==> src/rtl/debounce_pkg.sv <==
// Shared constants and helpers for the input-conditioning blocks (debouncers, synchronisers).
package debounce_pkg;

   localparam int DEF_DELAY       = 1000000;
   localparam int DEF_SYNC_STAGES = 2;

   // Per-channel registered outputs, bundled so the top can fan them out by field.
   typedef struct packed {
      logic clean;
      logic rise;
      logic fall;
      logic busy;
   } chan_out_t;

   function automatic int clog2(input int v);
      int r;
      r = 0;
      while ((64'd1 << r) < 64'(v)) r++;
      return r;
   endfunction

   // A DELAY of 0 still needs a one-bit counter to compare against.
   function automatic int cnt_width(input int delay);
      int w;
      w = clog2(delay + 1);
      return (w < 1) ? 1 : w;
   endfunction

endpackage

==> src/rtl/debounce_multi_if.sv <==
// Raw-input / debounced-output bundle between board pins and the debouncer.
interface debounce_multi_if #(parameter int N = 8);

   logic [N-1:0] noisy;
   logic [N-1:0] clean;
   logic [N-1:0] rise;
   logic [N-1:0] fall;
   logic [N-1:0] busy;

   modport master (output noisy, input clean, input rise, input fall, input busy);
   modport slave  (input noisy, output clean, output rise, output fall, output busy);

endinterface

==> src/rtl/debounce_chan.sv <==
// One debounce channel: synchroniser chain, candidate level, stability counter, clean level and edge pulses.
module debounce_chan
   import debounce_pkg::*;
#(
   parameter int DELAY       = DEF_DELAY,
   parameter int SYNC_STAGES = DEF_SYNC_STAGES,
   parameter bit INIT        = 1'b0
) (
   input  logic      clock,
   input  logic      reset,
   input  logic      noisy,
   output chan_out_t st
);

   localparam int            CW   = cnt_width(DELAY);
   localparam logic [CW-1:0] CMAX = CW'(DELAY);

   logic [SYNC_STAGES-1:0] sync;
   logic                   cand;
   logic                   clean_q;
   logic                   rise_q;
   logic                   fall_q;
   logic [CW-1:0]          cnt;
   logic                   s;

   assign s = sync[SYNC_STAGES-1];

   always_ff @(posedge clock) begin
      if (reset) begin
         sync    <= {SYNC_STAGES{INIT}};
         cand    <= INIT;
         clean_q <= INIT;
         cnt     <= '0;
         rise_q  <= 1'b0;
         fall_q  <= 1'b0;
      end else begin
         sync   <= {sync[SYNC_STAGES-2:0], noisy};
         rise_q <= 1'b0;
         fall_q <= 1'b0;
         // Any change of the synchronised level restarts qualification.
         if (s != cand) begin
            cand <= s;
            cnt  <= '0;
         end else if (cnt == CMAX) begin
            if (clean_q != cand) begin
               clean_q <= cand;
               rise_q  <= cand;
               fall_q  <= ~cand;
            end
         end else begin
            cnt <= cnt + CW'(1);
         end
      end
   end

   assign st = '{clean: clean_q, rise: rise_q, fall: fall_q, busy: cand ^ clean_q};

endmodule

==> src/rtl/debounce_multi.sv <==
// N independent debounce channels sharing one DELAY / SYNC_STAGES setting.
module debounce_multi
   import debounce_pkg::*;
#(
   parameter int           N           = 8,
   parameter int           DELAY       = DEF_DELAY,
   parameter int           SYNC_STAGES = DEF_SYNC_STAGES,
   parameter logic [N-1:0] INIT        = '0
) (
   input  logic             clock,
   input  logic             reset,
   debounce_multi_if.slave  bus
);

   chan_out_t [N-1:0] st;

   generate
      for (genvar i = 0; i < N; i++) begin : g_chan
         debounce_chan #(
            .DELAY       (DELAY),
            .SYNC_STAGES (SYNC_STAGES),
            .INIT        (INIT[i])
         ) u_chan (
            .clock (clock),
            .reset (reset),
            .noisy (bus.noisy[i]),
            .st    (st[i])
         );
      end
   endgenerate

   always_comb begin
      bus.clean = '0;
      bus.rise  = '0;
      bus.fall  = '0;
      bus.busy  = '0;
      for (int i = 0; i < N; i++) begin
         bus.clean[i] = st[i].clean;
         bus.rise[i]  = st[i].rise;
         bus.fall[i]  = st[i].fall;
         bus.busy[i]  = st[i].busy;
      end
   end

endmodule

==> src/flat_wrapper.sv <==
// flat-port wrapper written by rule: the top's interface ports become plain ports
module debounce_multi_flat import debounce_pkg::*;
#(
   parameter int           N           = 8,
   parameter int           DELAY       = DEF_DELAY,
   parameter int           SYNC_STAGES = DEF_SYNC_STAGES,
   parameter logic [N-1:0] INIT        = '0
)
  (clock, reset, bus_noisy, bus_clean, bus_rise, bus_fall, bus_busy);
  debounce_multi_if #(.N(N)) bus_i ();
  input  logic clock;
  input  logic reset;
  input wire logic [$bits(bus_i.noisy)-1:0] bus_noisy;
  output wire logic [$bits(bus_i.clean)-1:0] bus_clean;
  output wire logic [$bits(bus_i.rise)-1:0] bus_rise;
  output wire logic [$bits(bus_i.fall)-1:0] bus_fall;
  output wire logic [$bits(bus_i.busy)-1:0] bus_busy;
  assign bus_i.noisy = bus_noisy;
  assign bus_clean = bus_i.clean;
  assign bus_rise = bus_i.rise;
  assign bus_fall = bus_i.fall;
  assign bus_busy = bus_i.busy;
  debounce_multi #(.N(N), .DELAY(DELAY), .SYNC_STAGES(SYNC_STAGES), .INIT(INIT)) u_core (.clock(clock), .reset(reset), .bus(bus_i));
endmodule
==> config.mk <==
export PLATFORM = ihp-sg13g2
export DESIGN_NAME = debounce_multi_flat
export DESIGN_NICKNAME = d
export VERILOG_FILES = /design/src/rtl/debounce_pkg.sv /design/src/rtl/debounce_multi_if.sv /design/src/rtl/debounce_chan.sv /design/src/rtl/debounce_multi.sv /design/src/flat_wrapper.sv
export SDC_FILE = /design/constraint.sdc
export NUM_CORES = 1
export LEC_CHECK = 0
export ABC_AREA = 1
export BUFFER_PORTS_ARGS = -buffer_cell sg13g2_buf_2
export CAP_MARGIN = 25
export CORE_AREA = 20 20 229 232
export DETAILED_ROUTE_END_ITERATION = 10
export DIE_AREA = 0 0 249 252
export PLACE_DENSITY_LB_ADDON = 0.25
export SLEW_MARGIN = 20
export SYNTH_ARGS = -nofsm -noshare
export SYNTH_HDL_FRONTEND = slang
export SYNTH_SLANG_ARGS = --single-unit
==> constraint.sdc <==
create_clock -name clock -period 1.9 [get_ports clock]
set_input_delay 0.19 -clock clock [delete_from_list [all_inputs] [get_ports clock]]
set_output_delay 0.19 -clock clock [all_outputs]
set_load 0.01 [all_outputs]
==> flow_summary.ini, run 1 <==
[run_status]
status = finished, final reports clean

[logic_synthesis]
synth.cell_area_um2 = 17200
synth_compound_area_frac = 0.0116
synth_top_area_cell = dfrbpq_1
syn_area_per_cell_um2 = 16.2
synth_cell_types = 25
synth_common_cells = dfrbpq_1 (208), nor2_1 (189), nor3_1 (155)
ys_warn_count = 1
netlist.area_leader.share = 0.594
synth_mux_area_frac = 0
synth_seq_area_share = 0.594
synthCells = 1058
synthXorXnorAreaFrac = 0.0144
synthTopCellsByArea = dfrbpq_1 (59%), nor3_1 (8.2%), nor2_1 (8.0%)
yosysMostFrequentCell = dfrbpq_1
ys_ff_latch = 208
ys.flop_type = dfrbpq_1
synth_comb_area_leader = simple AND/OR/NAND/NOR gates
synthSimpleGateAreaFrac = 0.313

[timing]
fmax_mhz = 574
rsz0062_at_grt = yes
relSlewSlack = 0.881
period_minus_slack_ns = 1.74
finalWorstSetupSlack_ns = 0.159
fin_skew_ns = 0.00821
fin_crit_sh = 0.916
hold_violations = 0
drv_fanout = 0
worst_hold_slack_ns = 0.0430
maxSlewViolCount = 0
worstMarginPinSlew_ns = 0.299
setup_viol = 0

[drt]
via_count = 6731
antenna_left = 0
viasPerCell = 5.01
dr_wl_metal4_um = 258
wl_metal3_mm = 10.1
wire_per_inst_um = 17.0
top_layer = Metal4
drt_first_pass_iters = 4
drc = 0
wl_metal2_mm = 12.5
first_iter_violations = 217
wl_mm = 22.9

[worst_setup_path]
required_ns = 2.07
critPathKind = register to register
cp_num_buf_inv = 2
worst_setup_path_start_kind = register
cp_top_family = simple AND/OR/NAND/NOR gates
cp_slowest_cell = nand4_1
cp-end-kind = register
slowest_delay_ns = 0.21
worst-path-max-fanout = 4
cp_cell_sequence = nand3_1, nor3_2, nand4_1, buf_2, nor3_2, nand4_1, buf_1, nor3_2, nand4_1, nand2_1, nand2_1, nor2b_1
cp.arrival_ns = 1.91

[floorplan]
die_area_um2 = 62700
die_w_um = 249
die_h_um = 252
rows = 55
nWellTaps = 0
io_pins = 42
start_util = 0.395
core_area_um2 = 43400

[power]
p_comb_frac = 0.020
p_per_area_nw_per_um2 = 476
switching_share = 0.141
power_frac_clock = 0.362
vdd_drop_max_uv = 9950
p_int_uw = 8370
cellLeakagePower_uw = 1.51
switchingPower_uw = 1370
seq_power_share = 0.618

[cts]
cts_tree = done
cts_inserted_buffers = 31
cts_max_path_buffers = 3
clk_latency_ns = 0.30
ctsHoldBuffers = 0
clk_pin_slew_ns = 0.03
cts_sinks = 208
cts_root_buf = buf_8
htree_levels = 2

[global_routing]
grt_max_degree = 9
grt_pass1_wl_mm = 38.4
grt_pass1_vias = 6913
overflow = 0
grt_util_all_layers = 0.0491
antenna_found_initial = 0

[final_layout]
syn2layout_area_growth_pct = 19.3
nFillCells = 2564
multi_input_area_um2 = 5840
fin_nets = 1353
ff_latch_area_um2 = 10200
finalInstanceArea_um2 = 20500
diodes = 0
finalNonFillerCells = 1343
drive_above_1_share = 0.0975

[placed_design]
dpl.hpwl_mm = 17.4
portBuffers = 41
dp_cells = 1289
dp_slack_ns = 0.137
place.gp.congestion = 0.477
dpl-instance-area_um2 = 18900

[worst_hold_path]
min-delay-path-class = primary input to register

[job]
drv_cap = 0
-- area by class of cell --
type | instances | area share
sequential | 208 | 0.498
multi-input combinational | 653 | 0.285
tie | 208 | 0.0737
clock buffer | 33 | 0.0678
inverter | 155 | 0.0413
timing repair buffer | 86 | 0.0343
-- routing by layer --
metal,vias to the layer above,track usage
Metal1,3895,-
Metal2,2790,0.118
Metal3,46,0.0819
Metal4,0,0
Metal5,-,0
-- kinds of logic after synthesis --
family,count (synthesis)
buf+inv,196
other cells,1
xor+xnor,17
compound gates,22
flops,208
simple gates,614
-- metrics by stage --
stage,TNS (ns),total power (uW),utilization
6_report,0,9740,0.472
2_1_floorplan,0,6200,-
3_5_place_dp,0,6260,0.436
4_1_cts,0,9830,0.468
5_1_grt,-0.113,10000,0.472
3_3_place_gp,0,6260,0.436
-- power groups by stage --
stage	Sequential, uW	Combinational [uW]	Clock, uW
after detailed placement	6070	193	0
final	6020	194	3530
after CTS	6020	193	3620
after global routing	6020	228	3770
after floorplan	6060	143	0
after global placement	6070	192	0
-- worst paths after layout --
path,endpoint,startpoint,slack (ns),depth (start not counted)
max,u_core.g_chan[6].u_chan.cnt[19],u_core.g_chan[6].u_chan.cnt[1],0.16,12
min reg2reg,u_core.g_chan[0].u_chan.sync[1],u_core.g_chan[0].u_chan.sync[0],0.26,1
max reg2reg,u_core.g_chan[6].u_chan.cnt[19],u_core.g_chan[6].u_chan.cnt[1],0.16,12
min,u_core.g_chan[4].u_chan.sync[0],bus_noisy[4],0.04,2
-- flip-flops by register name (all words and copies together), names as in the netlist --
register,cells
u_core.g_chan.u_chan.sync,16
u_core.g_chan.u_chan.clean_q,8
u_core.g_chan.u_chan.fall_q,8
u_core.g_chan.u_chan.cnt,160
u_core.g_chan.u_chan.cand,8
u_core.g_chan.u_chan.rise_q,8
-- placed cells by master (no fill, tap or decap), drive strengths merged --
cell    count
or4         1
nor2      201
nand4      13
o21ai      14
nor3      171
xnor2       4
a21oi       8
nor4       24
nor2b      53
buf       119
and3        1
nand3      41
inv       155
xor2       13
and2        6
nand2b      5
nand2      93
nand3b      5
dfrbpq    208
tiehi     208
-- timing repair --
action	in CTS	in global routing
setup buffers	0	21
setup endpoints to repair	0	17
hold endpoints to repair	0	0
gates resized for setup	0	4
Power figures use the tool's default switching activity.
==> inputs of run 2 (changes only) <==
Settings changed: CORE_AREA 20 20 229 232 to 20 20 205 208, DIE_AREA 0 0 249 252 to 0 0 225 228.
Clock period 1.9 ns to 1.7 ns, I/O delays scaled along.
==> flow_summary.ini, run 2 (synthesis gave the netlist of run 1 again) <==
[timing]
fin_crit_sh = 0.986
rsz0062_at_grt = yes
fmax_mhz = 597
hold_violations = 0
setup_viol = 0
worstMarginPinSlew_ns = 0.261
relSlewSlack = 0.896
drv_fanout = 0
period_minus_slack_ns = 1.68
maxSlewViolCount = 0
fin_skew_ns = 0.00708

[floorplan]
die_w_um = 225
rows = 49
io_pins = 42
start_util = 0.501
die_area_um2 = 51300
die_h_um = 228
core_area_um2 = 34200
nWellTaps = 0

[worst_setup_path]
rr_startpoint = u_core.g_chan[1].u_chan.cnt[1]
crit_start = u_core.g_chan[1].u_chan.cnt[1]
worst_setup_path_start_kind = register
timing.rr.end = u_core.g_chan[1].u_chan.cnt[19]
crit_end = u_core.g_chan[1].u_chan.cnt[19]
required_ns = 1.88
cp.arrival_ns = 1.85
reg2reg_depth = 16
reg2reg_slack_ns = 0.02
worst-path-max-fanout = 7
cp-end-kind = register
critPathKind = register to register

[final_layout]
finalInstanceArea_um2 = 20900
reg.largest.list = u_core.g_chan.u_chan.cnt x160, u_core.g_chan.u_chan.sync x16
largest_register_ffs = 160
drive_above_1_share = 0.123
syn2layout_area_growth_pct = 21.7
fin_nets = 1388
diodes = 0
top_register = u_core.g_chan.u_chan.cnt
nFillCells = 1819
finalNonFillerCells = 1378
final_common_cell = tiehi
layout_common_cells = tiehi (208), dfrbpq_1 (199), nor2_1 (184), nor3_1 (151), inv_1 (150)

[drt]
via_count = 6798
top_layer = Metal4
antenna_left = 0
wire_per_inst_um = 16.8
viasPerCell = 4.93
dr_wl_metal4_um = 259
wl_mm = 23.2
drc = 0
wl_metal2_mm = 13.3
drt_first_pass_iters = 4
first_iter_violations = 233
wl_metal3_mm = 9.63

[placed_design]
dpl.hpwl_mm = 17.3
dpl-instance-area_um2 = 19000
place.gp.congestion = 0.494
portBuffers = 41
dp_cells = 1307

[power]
cellLeakagePower_uw = 0.922
vdd_drop_max_uv = 8060
p_per_area_nw_per_um2 = 522

[cts]
cts_root_buf = buf_8
cts_inserted_buffers = 31
cts_sinks = 208
clk_pin_slew_ns = 0.03
clk_latency_ns = 0.30
cts_max_path_buffers = 3
htree_levels = 2
cts_tree = done

[global_routing]
antenna_found_initial = 0
overflow = 0
grt_pass1_vias = 6830
grt_util_all_layers = 0.0600
grt_pass1_wl_mm = 38.4
grt_max_degree = 9

[worst_hold_path]
min-delay-path-class = primary input to register

[run_status]
status = finished, final reports clean

[job]
drv_cap = 0
run 2: worst min-delay path by stage:
stage | startpoint | to | cells past startpoint
final | bus_noisy[4] | u_core.g_chan[4].u_chan.sync[0] | 2
after global routing | bus_noisy[1] | u_core.g_chan[1].u_chan.sync[0] | 2
after CTS | bus_noisy[2] | u_core.g_chan[2].u_chan.sync[0] | 2
after detailed placement | u_core.g_chan[5].u_chan.sync[0] | u_core.g_chan[5].u_chan.sync[1] | 1
after global placement | u_core.g_chan[3].u_chan.sync[0] | u_core.g_chan[3].u_chan.sync[1] | 1
after floorplan | u_core.g_chan[0].u_chan.sync[0] | u_core.g_chan[0].u_chan.sync[1] | 1
run 2: repair_timing:
action / 4_1_cts / 5_1_grt
hold buffers: 0 / 4
resized for setup: 0 / 43
endpoints found under the hold margin: 0 / 4
endpoints found under the setup margin: 0 / 35
setup buffers: 0 / 34
run 2: metal layers:
metal,GRT usage,up-vias
Metal1,-,3977
Metal2,0.154,2776
Metal3,0.0933,45
Metal4,0,0
Metal5,0,-
run 2: critical path: stages, from the launching register on:
cell and delay [ns]:
dfrbpq_2 0.19, nand2_2 0.06, nor2_2 0.08, nand2_2 0.06, nor2_2 0.09, nand2_2 0.07
nor2b_2 0.08, nand2_2 0.07, nor3_2 0.11, nand3_1 0.13, nor2b_2 0.09, nand2_2 0.07
nor2_2 0.14, nand3_1 0.13, nand2_1 0.08, nand2_2 0.06, nor2_2 0.05
run 2: through the flow:
stage	TNS (ns)	setup slack [ns]	total power, uW	hold WS [ns]	util
floorplan	0	0.186	6930	0.246	-
global placement	0	0.0887	6990	0.250	0.556
detailed placement	0	0.0163	7000	0.249	0.556
CTS	0	0.00191	11000	0.00321	0.597
global route	-0.513	-0.119	11200	0.00583	0.610
finish	0	0.0246	10900	0.0324	0.610
run 2: report_power, final:
group	internal, uW	switching (uW)
clock	2590	1350
sequential	6710	25.1
combinational	68.2	161
total	9370	1530
run 2: final cells by class:
type	count	area [um^2]	area share
flip-flops and latches	208	10200	0.489
multi-input cells	653	5940	0.284
tie cells	208	1510	0.0723
clock buffers	33	1390	0.0665
repair buffers	121	991	0.0474
inverters	155	853	0.0408
